[src/rtl/sram_port_arb.sv]
// -----------------------------------------------------------------------------
// sram_port_arb
//
// Shares one read/write SRAM port between two hosts (host 0: core data path,
// host 1: DMA / initialiser engine). Each cycle a single winner is chosen
// combinationally, its command is forwarded to the RAM, and the one-cycle
// response is steered back to whichever host issued it. Capability tags are
// only written when a full-word write carries them; any partial write clears
// the tag.
//
// Parameters
//   AddrWidth : byte-address width of the SRAM (word address = AddrWidth-2)
//   FixedPrio : 0 = round-robin, 1 = host 0 priority with host-1 relief
//   MaxWait   : FixedPrio=1 only; cycles host 1 may lose before it is forced
//               a grant (1..255)
//
// Ports
//   clk_i, rst_i               clock, synchronous active-high reset
//   hN_req_i / hN_gnt_o        request / same-cycle grant, N = 0, 1
//   hN_we_i, hN_be_i           write enable, byte enables
//   hN_addr_i                  word address
//   hN_wdata_i, hN_wcap_i      write data and capability tag
//   hN_rvalid_o                response valid (reads and writes)
//   hN_rdata_o, hN_rcap_o      read data and tag, zero when not valid
//   mem_*_o                    command to the RAM, all zero when idle
//   mem_rvalid_i, mem_rdata_i,
//   mem_rcap_i                 RAM response, one cycle after the command
//   err_o                      sticky: a response arrived with none pending
//   conflict_cnt_o             saturating count of two-host request cycles
// -----------------------------------------------------------------------------
module sram_port_arb #(
  parameter int AddrWidth = 17,
  parameter int FixedPrio = 0,
  parameter int MaxWait   = 8
) (
  input  logic                 clk_i,
  input  logic                 rst_i,

  input  logic                 h0_req_i,
  output logic                 h0_gnt_o,
  input  logic                 h0_we_i,
  input  logic [3:0]           h0_be_i,
  input  logic [AddrWidth-3:0] h0_addr_i,
  input  logic [31:0]          h0_wdata_i,
  input  logic                 h0_wcap_i,
  output logic                 h0_rvalid_o,
  output logic [31:0]          h0_rdata_o,
  output logic                 h0_rcap_o,

  input  logic                 h1_req_i,
  output logic                 h1_gnt_o,
  input  logic                 h1_we_i,
  input  logic [3:0]           h1_be_i,
  input  logic [AddrWidth-3:0] h1_addr_i,
  input  logic [31:0]          h1_wdata_i,
  input  logic                 h1_wcap_i,
  output logic                 h1_rvalid_o,
  output logic [31:0]          h1_rdata_o,
  output logic                 h1_rcap_o,

  output logic                 mem_req_o,
  output logic                 mem_we_o,
  output logic [3:0]           mem_be_o,
  output logic [AddrWidth-3:0] mem_addr_o,
  output logic [31:0]          mem_wdata_o,
  output logic                 mem_wcap_o,
  input  logic                 mem_rvalid_i,
  input  logic [31:0]          mem_rdata_i,
  input  logic                 mem_rcap_i,

  output logic                 err_o,
  output logic [15:0]          conflict_cnt_o
);

  localparam logic [7:0] MAX_WAIT_C = 8'(MaxWait);

  // Control state
  logic        rr_q;            // host granted most recently
  logic [7:0]  wait_q;          // cycles host 1 has been refused
  logic        pend_q;          // a response is due this cycle
  logic        owner_q;         // host that owns the pending response
  logic        err_q;
  logic        rst_d_q;         // high for the first cycle after reset
  logic [15:0] conflict_cnt_q;

  logic        gnt0;
  logic        gnt1;
  logic        any_gnt;
  logic        both_req;

  logic        sel_we;
  logic [3:0]  sel_be;
  logic [AddrWidth-3:0] sel_addr;
  logic [31:0] sel_wdata;
  logic        sel_wcap;

  logic        rsp_ok;

  function automatic logic [7:0] sat_inc8(input logic [7:0] v);
    sat_inc8 = (v == 8'hFF) ? v : v + 8'd1;
  endfunction

  function automatic logic [15:0] sat_inc16(input logic [15:0] v);
    sat_inc16 = (v == 16'hFFFF) ? v : v + 16'd1;
  endfunction

  assign both_req = h0_req_i & h1_req_i;

  // ---- Stage 0: arbitration and command mux (combinational) ----
  always_comb begin
    gnt0 = 1'b0;
    gnt1 = 1'b0;
    if (!rst_i) begin
      if (h0_req_i && !h1_req_i) begin
        gnt0 = 1'b1;
      end else if (h1_req_i && !h0_req_i) begin
        gnt1 = 1'b1;
      end else if (both_req) begin
        if (FixedPrio == 0) begin
          // rr_q holds the last winner, so the other host goes next
          if (rr_q) gnt0 = 1'b1;
          else      gnt1 = 1'b1;
        end else begin
          // Host 0 wins unless host 1 has been starved long enough
          if (wait_q >= MAX_WAIT_C) gnt1 = 1'b1;
          else                      gnt0 = 1'b1;
        end
      end
    end
  end

  assign any_gnt  = gnt0 | gnt1;
  assign h0_gnt_o = gnt0;
  assign h1_gnt_o = gnt1;

  always_comb begin
    sel_we    = 1'b0;
    sel_be    = 4'h0;
    sel_addr  = '0;
    sel_wdata = 32'h0;
    sel_wcap  = 1'b0;
    if (gnt0) begin
      sel_we    = h0_we_i;
      sel_be    = h0_be_i;
      sel_addr  = h0_addr_i;
      sel_wdata = h0_wdata_i;
      sel_wcap  = h0_wcap_i;
    end else if (gnt1) begin
      sel_we    = h1_we_i;
      sel_be    = h1_be_i;
      sel_addr  = h1_addr_i;
      sel_wdata = h1_wdata_i;
      sel_wcap  = h1_wcap_i;
    end
  end

  assign mem_req_o   = any_gnt;
  assign mem_we_o    = sel_we;
  assign mem_be_o    = sel_be;
  assign mem_addr_o  = sel_addr;
  assign mem_wdata_o = sel_wdata;
  // A tag may only be set by a full-word write; partial writes clear it.
  assign mem_wcap_o  = sel_wcap & sel_we & (sel_be == 4'hF);

  // ---- Stage 0 -> 1: control registers ----
  always_ff @(posedge clk_i) begin
    if (rst_i) begin
      rr_q           <= 1'b1;
      wait_q         <= 8'h00;
      pend_q         <= 1'b0;
      owner_q        <= 1'b0;
      err_q          <= 1'b0;
      rst_d_q        <= 1'b1;
      conflict_cnt_q <= 16'h0000;
    end else begin
      rst_d_q <= 1'b0;

      if (gnt0)      rr_q <= 1'b0;
      else if (gnt1) rr_q <= 1'b1;

      if (h1_req_i && !gnt1) wait_q <= sat_inc8(wait_q);
      else                   wait_q <= 8'h00;

      pend_q <= any_gnt;
      if (any_gnt) owner_q <= gnt1;

      // The first post-reset cycle may carry a response to a command issued
      // just as reset arrived; it is dropped without raising an error.
      if (mem_rvalid_i && !pend_q && !rst_d_q) err_q <= 1'b1;

      if (both_req) conflict_cnt_q <= sat_inc16(conflict_cnt_q);
    end
  end

  // ---- Stage 1: response routing ----
  assign rsp_ok = mem_rvalid_i & pend_q & ~rst_i;

  assign h0_rvalid_o = rsp_ok & ~owner_q;
  assign h1_rvalid_o = rsp_ok &  owner_q;
  assign h0_rdata_o  = h0_rvalid_o ? mem_rdata_i : 32'h0;
  assign h1_rdata_o  = h1_rvalid_o ? mem_rdata_i : 32'h0;
  assign h0_rcap_o   = h0_rvalid_o & mem_rcap_i;
  assign h1_rcap_o   = h1_rvalid_o & mem_rcap_i;

  assign err_o          = err_q;
  assign conflict_cnt_o = conflict_cnt_q;

endmodule
[config.mk]
export PLATFORM = ihp-sg13g2
export DESIGN_NAME = sram_port_arb
export DESIGN_NICKNAME = d
export VERILOG_FILES = /design/src/rtl/sram_port_arb.sv
export SDC_FILE = /design/constraint.sdc
export NUM_CORES = 1
export LEC_CHECK = 0
export ABC_AREA = 1
export BUFFER_PORTS_ARGS = -buffer_cell sg13g2_buf_2
export CELL_PAD_IN_SITES_DETAIL_PLACEMENT = 1
export CELL_PAD_IN_SITES_GLOBAL_PLACEMENT = 1
export CORE_MARGIN = 20
export CORE_UTILIZATION = 25
export DETAILED_ROUTE_END_ITERATION = 8
export HOLD_SLACK_MARGIN = 0.06
export PLACE_DENSITY = 0.86
export SYNTH_ARGS = -nofsm -noshare
export SYNTH_HDL_FRONTEND = slang
export SYNTH_SLANG_ARGS = --single-unit
[constraint.sdc]
create_clock -name clk_i -period 3.15 [get_ports clk_i]
set_input_delay 0.63 -clock clk_i [delete_from_list [all_inputs] [get_ports clk_i]]
set_output_delay 0.63 -clock clk_i [all_outputs]
set_load 0.01 [all_outputs]
Yosys cells after proc, flatten, opt, wreduce, memory -nomap -nowiden:

Cells that the tools add are included.

* reductions and logical operators: 10
* multiplexer cells: 25
* equality and inequality tests: 2
* $add $sub $neg: 1
* bitwise operators: 13

Operator list (number)
* $mux 32: 4
* $mux 15: 2
* $mux 1: 17
* $add 16x1->16 const B: 1
* $eq 16x16->1 const B: 1
* $and 1x1->1: 9
* $mux 4: 2
* $eq 4x4->1 const B: 1
* $logic_and 1x1->1: 4
* $logic_not 1->1: 4
* $not 1->1: 3
* $reduce_and 2->1: 1
* $reduce_bool 2->1: 1
* $or 1x1->1: 1

* bits of input ports: 144
* output and inout bits: 141
* word-level logic and storage cells: 57
* bits in registers: 21

Logic depth before layout (Yosys ltp):

Gate-level depths: netlist (run 1).

* depth in word-level cells: 9
* depth in mapped cells: 12
* depth with buffers taken out: 11

Worst setup path after synthesis (run 1):

Ideal clock, no wire load.

* kind: input port to output port
* from: in h0_req_i
* to: out mem_wcap_o
* buffers on the path: 1
* arrival time: 1430 ps
* required time: 2520 ps
* stages on the path: 7
* setup slack: 1090 ps
* path through: inv_1 nor2_1 nand2_1 inv_1 buf_1 a22oi_1 nor4_1

* word-level cells in the longest chain between the ends: 9
* elaborated cells on any way between the ends: 21
* those cells by class: eq/ne (1); mux (14); bitwise (3); reduce/logical (3)

Ends and longest elaborated chain
* start, declared: RTL line 39 `input logic h0_req_i,`
* $and 1x1->1 or $logic_not 1->1 (tied branches): RTL line 107, 116
* $mux 1 or $logic_and 1x1->1 (tied branches): RTL line 118, 116
* $mux 1: RTL line 116 `end else if (h1_req_i && !h0_req_i) begin`
* $mux 1: RTL line 114 `if (h0_req_i && !h1_req_i) begin`
* $mux 1: RTL line 113 `if (!rst_i) begin`
* $mux 4 or $mux 1 (tied branches): RTL line 148 `end else if (gnt1) begin`
* $mux 4 or $mux 1 (tied branches): RTL line 142 `if (gnt0) begin`
* $eq 4x4->1 or $and 1x1->1 (tied branches): RTL line 163 `assign mem_wcap_o = sel_wcap & sel_we & (sel_be == 4'hF);`
* $and 1x1->1 *: RTL line 163
* end, declared: RTL line 66 `output logic mem_wcap_o,`

Every way passes the cells marked *; elsewhere a longest branch is shown, timed or not.

Worst setup path after layout (run 1):

* from: in rst_i
* to: out mem_addr_o[13]

* word-level cells in the longest chain between the ends: 3
* elaborated cells on any way between the ends: 4
* those cells by class: mux (4)

Ends and longest elaborated chain
* start, declared: RTL line 37 `input logic rst_i,`
* $mux 1: RTL line 113
* $mux 15: RTL line 148
* $mux 15 *: RTL line 142
* end, declared: RTL line 64 `output logic [AddrWidth-3:0] mem_addr_o,`

Marks and branches as above.

==> results.yml, run 1 <==
outcome:
  status: "finished clean"
sta:
  period_share_pct: 82.7
  slew_headroom_pct: 86.8
  worst_pin_slew_ps: 331
  setup_violations: 0
  drv_slew: 0
  drv_fanout: 0
  clock.fmax_ghz: 0.384
  finalCriticalPeriod_ps: 2600
  setup_tns_ps: 0
  skew_ps: 2.53
  rsz0062_at_grt: "no"
  whs_ps: 299
  fin_ws_ps: 545
  final-hold-violation-count: 0
flow_run:
  drv_cap: 0
yosys:
  avgSynthCellArea_um2: 9.63
  postSynthRegisterBits: 21
  syn_area_um2: 4160
  yosysWarnings: 1
  yosysTopAreaCell: "dfrbpq_1"
  ys_top_cells_by_area: "dfrbpq_1 25%, nand2_1 14%, inv_1 14%"
  synth_top_area_share_pct: 24.7
  ys.flop_type: "dfrbpq_1"
  ys_seq_area_share_pct: 24.7
  synthCells: 432
  ys_types: 28
placement:
  pre_cts_ws_ps: 547
  portBuffers: 284
  gp_congestion: 0.635
  dp_hpwl_um: 18500
layout:
  final_util_pct: 43.8
  final_common_cell: "buf_2"
  drive_above_1_share_pct: 40.7
  final_nets: 898
  area_growth_pct: 68.9
  num-fill-cells: 1396
  most-common-layout-cells: "284 x buf_2, 109 x inv_1, 82 x nand2_1, 78 x nor2_1, 53 x o21ai_1"
  diodes: 0
critical_path:
  cp_common_cell: "buf_1"
  arrival_ps: 1970
  r2r_cells: 11
  path_max_fanout: 8
  max_stage_delay_ps: 170
  r2r-end: "conflict_cnt_o[2]"
  cpMaxStageDelayCell: "buf_1"
  worstSetupEndpointType: "output port"
  crit_required_ps: 2520
  worstSetupStartpointType: "primary input"
  worstPathCellList: "buf_2, buf_1, nor2_1, nand2_1, inv_1, buf_1, buf_1, buf_1, nand2_1, o21ai_1, buf_2"
  crit_type: "primary input to output port"
  r2r-start: "conflict_cnt_o[1]"
  r2r_slack_ps: 1220
die:
  boundaryPins: 285
  fp.dieArea_um2: 28600
  core_um2: 16000
  die_w_um: 169
  start_util_pct: 25.9
  row_count: 33
  n_tap_cell: 0
  die_h_um: 169
global_route:
  grt_pass1_vias: 3791
  grtUsageTotal_pct: 9.32
  overflow: 0
  antenna_found_initial: 0
  grt_pass1_wl_um: 29200
  grt_max_degree: 9
power:
  power.density_nw_per_um2: 101
  p_int_uw: 528
  ir_drop_v: 0.00197
  p_leak_uw: 0.502
  combPwrFrac_pct: 29.9
  p_seq_share_pct: 52.3
  pwr-share-clk_pct: 17.8
  p_sw_share_pct: 25.4
  p_sw_uw: 180
worst_hold_path:
  hold_path_depth: 2
  hp-start: "err_o"
  hold_class: "register to register"
  hold_end: "err_o"
drt:
  detail_route.iter0.violations: 158
  wl_um: 20500
  wl_per_cell_um: 27.1
  drc: 0
  routed-via-count: 3636
  vias_per_cell: 4.82
  dr.pass1.iters: 4
  ant_nets: 0
clocking:
  cts.clk_slew.worst_paths_ps: 40
  cts_tree: "built"
  cts_setup_buffers: 0
  cts_max_level: 2
  clk_path_buf_depth: 2
  ctsResizeCount: 0
  numCtsBuffers: 5
  root_buffer: "buf_4"
  hold_buffers: 0
  cts.sinks: 21
  clkLatencyLatePin_ps: 190
[power by group through the flow]
| stage | sequential [µW] | clock [µW] | combinational (µW) |
|---|---|---|---|
| global route | 371 | 143 | 231 |
| CTS | 370 | 130 | 211 |
| detailed placement | 375 | 0 | 211 |
| finish | 371 | 126 | 211 |
| global placement | 375 | 0 | 203 |
| floorplan | 375 | 0 | 79.7 |
[kinds of logic (layout without fill, tap and decap cells)]
group | Yosys count | after routing | synth area share [%]
AND/OR/NAND/NOR | 208 | 208 | 39.7
other | 1 | 21 | 0.175
AO/OA/AOI/OAI | 70 | 70 | 15.7
XOR/XNOR | 3 | 3 | 1.05
buffers and inverters | 129 | 432 | 18.6
flip-flops | 21 | 21 | 24.7
[metal layers]
metal	GRT usage [%]	wire (µm)	vias up
Metal1	-	-	1927
Metal2	23.8	10800	1652
Metal3	14.6	9230	57
Metal4	0	417	0
Metal5	0	0	-
[critical path: cells and delay by family]
kind / cells / cell delay [ps]
AO/OA/AOI/OAI: 1 / 60
buffers and inverters: 7 / 990
AND/OR/NAND/NOR: 3 / 290
[registers in the layout (all words and copies together), names as in the netlist]
register        cells
conflict_cnt_o     16
rst_d_q             1
owner_q             1
err_o               1
rr_q                1
pend_q              1
[synth_stat cells, types with 2 or more instances]
| library cell | count |
|---|---|
| inv_1 | 106 |
| nor3_1 | 7 |
| buf_1 | 18 |
| nand3_1 | 19 |
| a22oi_1 | 2 |
| nand4_1 | 2 |
| nor2_2 | 4 |
| nor3_2 | 4 |
| nand2_2 | 5 |
| a21oi_1 | 12 |
| o21ai_1 | 53 |
| nand2b_1 | 2 |
| a21oi_2 | 3 |
| nor2b_1 | 2 |
| dfrbpq_1 | 21 |
| nand2_1 | 82 |
| xor2_1 | 2 |
| nor2_1 | 78 |
[area by class of cell]
cell class / count / area, µm² / share of cell area, %
sequential: 21 / 1030 / 14.6
multi-input combinational: 281 / 2350 / 33.5
clock inverter: 3 / 16.3 / 0.232
clock buffer: 5 / 72.6 / 1.03
inverter: 108 / 595 / 8.47
timing repair buffer: 316 / 2810 / 40.0
tie: 21 / 152 / 2.17
[how the worst max path moves through the flow]
stage | start | end | slack [ps] | cells past startpoint
floorplan | h0_req_i | mem_wcap_o | 1090 | 7
global placement | rst_i | mem_addr_o[10] | 630 | 11
detailed placement | rst_i | mem_addr_o[13] | 550 | 11
CTS | rst_i | mem_addr_o[13] | 540 | 11
global route | rst_i | mem_addr_o[13] | 380 | 11
finish | rst_i | mem_addr_o[13] | 550 | 11
[metrics by stage]
| step | total power, µW | instances | cell area (µm²) |
|---|---|---|---|
| after floorplan | 454 | 452 | 4300 |
| after global placement | 578 | 747 | 6930 |
| after detailed placement | 586 | 747 | 6930 |
| after CTS | 712 | 755 | 7020 |
| after global routing | 745 | 755 | 7020 |
| final | 708 | 755 | 7020 |
No activity file was read; power rests on OpenSTA's default activity.
==> run 2: changes to the inputs <==
- CORE_UTILIZATION: 25 -> 23
- PLACE_DENSITY: 0.86 -> 0.79
- clock period: 3.15 -> 2.6 ns (I/O delays scaled with it)
==> run 2 against run 1 <==
- critical path depth is 1 lower
- via count down 2.8%
- flip-flop and latch count unchanged
- die area grew 6.6%
- setup slack got worse by 120 ps
- sequential share of layout area about the same
- first-iteration DRC count decreased by 5.1%
- clock-buffer cell count unchanged
- combinational power up 21%
- final cell count is 0.13% higher
- global-route usage down 0.71 points
- critical path type unchanged
- critical endpoint is now mem_wdata_o[17]
- highest routed layer unchanged
==> results.yml, run 2 (same netlist as run 1, synthesis figures left out) <==
clocking:
  cts_tree: "built"
  cts.sinks: 21
  cts_max_level: 2
  hold_buffers: 0
  clk_path_buf_depth: 2
  cts.clk_slew.worst_paths_ps: 50
  clkLatencyLatePin_ps: 190
  numCtsBuffers: 5
  ctsResizeCount: 0
  cts_setup_buffers: 0
  root_buffer: "buf_4"
drt:
  detail_route.iter0.violations: 150
  wl_per_cell_um: 27.0
  metal3WireLength_um: 9630
  vias_per_cell: 4.67
  dr.pass1.iters: 4
  routed-via-count: 3533
  ant_nets: 0
  routedLengthmetal2_um: 10400
  metal4_length_um: 325
  wl_um: 20400
  drc: 0
global_route:
  grt_use_metal4_pct: 0
  use_metal3_pct: 14.2
  grtUsagemetal2_pct: 20.9
  busiest_layer: "Metal2"
  grt_pass1_vias: 3738
  overflow: 0
  grtUsageTotal_pct: 8.61
  grt_max_degree: 9
  grt_pass1_wl_um: 29000
  antenna_found_initial: 0
critical_path:
  worstSetupStartpointType: "primary input"
  crit_type: "primary input to output port"
  crit_required_ps: 2080
  r2r-end: "conflict_cnt_o[11]"
  cp-startpoint: "rst_i"
  r2r-start: "conflict_cnt_o[0]"
  arrival_ps: 1660
  endpoint: "mem_wdata_o[17]"
  worstSetupEndpointType: "output port"
  r2r_slack_ps: 780
  r2r_cells: 11
  path_max_fanout: 8
die:
  start_util_pct: 24.2
  row_count: 34
  die_w_um: 174
  boundaryPins: 285
  die_h_um: 174
  fp.dieArea_um2: 30400
  n_tap_cell: 0
  core_um2: 17200
placement:
  placed_area_um2: 6940
  dp.cells: 748
  gp_congestion: 0.655
  portBuffers: 284
  dp_hpwl_um: 18500
sta:
  final-hold-violation-count: 0
  drv_slew: 0
  setup_tns_ps: 0
  drv_fanout: 0
  setup_violations: 0
  slew_headroom_pct: 86.9
  period_share_pct: 83.8
  rsz0062_at_grt: "no"
  finalCriticalPeriod_ps: 2180
  skew_ps: 4.37
  clock.fmax_ghz: 0.459
  worst_pin_slew_ps: 328
layout:
  final_area_um2: 7030
  final_nets: 899
  diodes: 0
  area_growth_pct: 69.1
  most-common-layout-cells: "284 x buf_2, 109 x inv_1, 82 x nand2_1, 78 x nor2_1, 53 x o21ai_1"
  drive_above_1_share_pct: 40.6
  stdcell_count: 756
  largest_reg_flops: 16
  multi_input_area_um2: 2350
  num-fill-cells: 1480
  final_common_cell: "buf_2"
  seqCellArea_um2: 1030
  final_util_pct: 40.8
flow_run:
  drv_cap: 0
power:
  finalPower_uw: 858
  power.density_nw_per_um2: 122
  p_leak_uw: 0.579
  ir_drop_v: 0.00288
outcome:
  status: "finished clean"
worst_hold_path:
  hold_class: "register to register"
==> run 2: where the power goes <==
group	internal, µW	total, µW	switching (µW)
clock	74.4	154	79.2
sequential	444	449	5.03
combinational	121	255	134
total	639	858	218
==> run 2: cell type report <==
type	instances	share of cell area, %
repair buffers	317	40.1
multi-input cells	281	33.4
flip-flops and latches	21	14.6
inverters	108	8.46
tie cells	21	2.17
clock buffers	5	1.03
clock inverters	3	0.232
==> run 2: how the worst min path moves through the flow <==
| stage | start | to | slack [ps] | depth (start not counted) |
|---|---|---|---|---|
| after floorplan | owner_q | owner_q | 300 | 2 |
| after global placement | err_o | err_o | 290 | 2 |
| final | err_o | err_o | 310 | 2 |
| after global routing | err_o | err_o | 340 | 2 |
| after detailed placement | err_o | err_o | 300 | 2 |
| after CTS | err_o | err_o | 310 | 2 |
==> run 2: worst max-delay path, stage by stage <==
cell and delay [ps]:
buf_2 90, nor2_1 70, nand2_1 110, inv_1 140
buf_1 170, buf_1 120, buf_1 160, nand2_1 90
o21ai_1 50, buf_2 110
==> run 2: through the flow <==
stage          hold slack, ps  setup slack, ps
2_1_floorplan             298              760
3_3_place_gp              286              489
3_5_place_dp              295              417
4_1_cts                   309              409
5_1_grt                   344              280
6_report                  305              422
==> run 2: metal layers <==
| metal | vias to the layer above | share of wire [%] |
|---|---|---|
| Metal1 | 1927 | - |
| Metal4 | 0 | 1.6 |
| Metal5 | - | 0 |
| Metal3 | 39 | 47 |
| Metal2 | 1567 | 51 |
==> run 3: changes to the inputs <==
- CORE_UTILIZATION: 23 -> 21
- PLACE_DENSITY: 0.79 -> 0.76
- clock period: 2.6 -> 1.84 ns (I/O delays scaled with it)
==> run 3 against run 2 <==
- final area up 1.8%
- via count down 0.17%
- wire length down 0.23%
- core utilization down 3.3 points
- die area up 7.3%
- clock skew down 2.5 ps
- first-iteration DRC count down 2.0%
- setup slack worse by 280 ps
- global-route usage down 0.49 points
==> results.yml, run 3 (same netlist as run 1, synthesis figures left out) <==
layout:
  num-fill-cells: 1606
  drive_above_1_share_pct: 41.9
  final_common_cell: "buf_2"
  final_nets: 902
  largest_reg_flops: 16
  most-common-layout-cells: "291 x buf_2, 109 x inv_1, 82 x nand2_1, 78 x nor2_1, 53 x o21ai_1"
  stdcell_count: 759
  final_util_pct: 37.5
  diodes: 0
  area_growth_pct: 72.1
global_route:
  grt_pass1_vias: 3836
  overflow: 0
  grtUsageTotal_pct: 8.11
  grt_pass1_wl_um: 29600
  grt_max_degree: 9
  antenna_found_initial: 0
power:
  p_leak_uw: 0.695
  ir_drop_v: 0.00687
  power.density_nw_per_um2: 187
  finalPower_uw: 1340
die:
  core_um2: 19100
  n_tap_cell: 0
  row_count: 36
  die_h_um: 181
  start_util_pct: 21.8
  fp.dieArea_um2: 32700
  die_w_um: 181
  boundaryPins: 285
drt:
  wl_um: 20300
  drc: 0
  ant_nets: 0
  vias_per_cell: 4.65
  routed-via-count: 3527
  wl_per_cell_um: 26.8
  detail_route.iter0.violations: 147
  dr.pass1.iters: 4
worst_hold_path:
  hp-start: "err_o"
  hold_end: "err_o"
  hold_path_depth: 2
  hold_class: "register to register"
outcome:
  status: "finished clean"
clocking:
  clkLatencyLatePin_ps: 140
  cts_setup_buffers: 0
  cts_max_level: 2
  numCtsBuffers: 5
  hold_buffers: 0
  clk_path_buf_depth: 2
  ctsResizeCount: 0
  root_buffer: "buf_8"
  cts.sinks: 21
  cts_tree: "built"
  cts.clk_slew.worst_paths_ps: 30
sta:
  final-hold-violation-count: 0
  setup_violations: 0
  finalCriticalPeriod_ps: 1700
  skew_ps: 1.91
  clock.fmax_ghz: 0.588
  drv_fanout: 0
  rsz0062_at_grt: "yes"
  drv_slew: 0
  slew_headroom_pct: 90.9
  period_share_pct: 92.4
  worst_pin_slew_ps: 228
critical_path:
  r2r_cells: 12
  r2r-start: "conflict_cnt_o[0]"
  r2r-end: "conflict_cnt_o[4]"
  worstSetupStartpointType: "primary input"
  arrival_ps: 1330
  path_max_fanout: 8
  crit_required_ps: 1470
  crit_type: "primary input to output port"
  r2r_slack_ps: 190
  worstSetupEndpointType: "output port"
flow_run:
  drv_cap: 0
placement:
  gp_congestion: 0.661
  portBuffers: 284
  dp.cells: 751
  dp_hpwl_um: 18400
-- run 3: cell count changes in the layout (fill, tap and decap cells not counted), sizes merged --
cell  before  now
buf      322  325
-- run 3: area by class of cell --
| cell class | instances | area (µm²) | share of cell area (%) |
|---|---|---|---|
| Timing Repair Buffer | 320 | 2900 | 40.5 |
| Sequential cell | 21 | 1030 | 14.4 |
| Inverter | 108 | 595 | 8.31 |
| Multi-Input combinational cell | 281 | 2350 | 32.8 |
| Tie cell | 21 | 152 | 2.13 |
| Clock buffer | 5 | 118 | 1.65 |
| Clock inverter | 3 | 16.3 | 0.228 |
-- run 3: worst max-delay path by stage --
stage / slack (ps) / end / from
2_1_floorplan: 300 / mem_wcap_o / h0_req_i
3_3_place_gp: 160 / mem_addr_o[3] / rst_i
3_5_place_dp: 110 / mem_addr_o[0] / rst_i
4_1_cts: 100 / mem_addr_o[0] / rst_i
5_1_grt: -4 / conflict_cnt_o[4] / conflict_cnt_o[0]
6_report: 140 / mem_wdata_o[13] / rst_i
-- run 3: power by group --
part	switching, µW	total, µW	internal (µW)
clock network	127	333	205
registers	6.41	636	630
logic	191	368	177
-- run 3: worst max-delay path: stages --
cell and delay (ps):
buf_2 100, buf_2 110, inv_4 30, nand3_1 80, buf_4 110, buf_1 110
buf_1 160, o21ai_1 140, buf_2 120
-- run 3: stage by stage --
stage | TNS [ps] | area, µm² | hold WS [ps] | worst slack [ps]
floorplan | 0 | 4300 | 298 | 304
detailed placement | 0 | 7020 | 294 | 107
global route | -8.46 | 7160 | 331 | -3.94
finish | 0 | 7160 | 297 | 139
global placement | 0 | 7020 | 285 | 161
CTS | 0 | 7150 | 303 | 102
-- run 3: layer usage --
metal | share of wire, % | vias to the layer above | wire, µm | track usage [%]
Metal2 | 52 | 1571 | 10600 | 19.5
Metal1 | - | 1939 | - | -
Metal3 | 47 | 17 | 9640 | 13.6
Metal4 | 0.51 | 0 | 103 | 0
Metal5 | 0 | - | 0 | 0
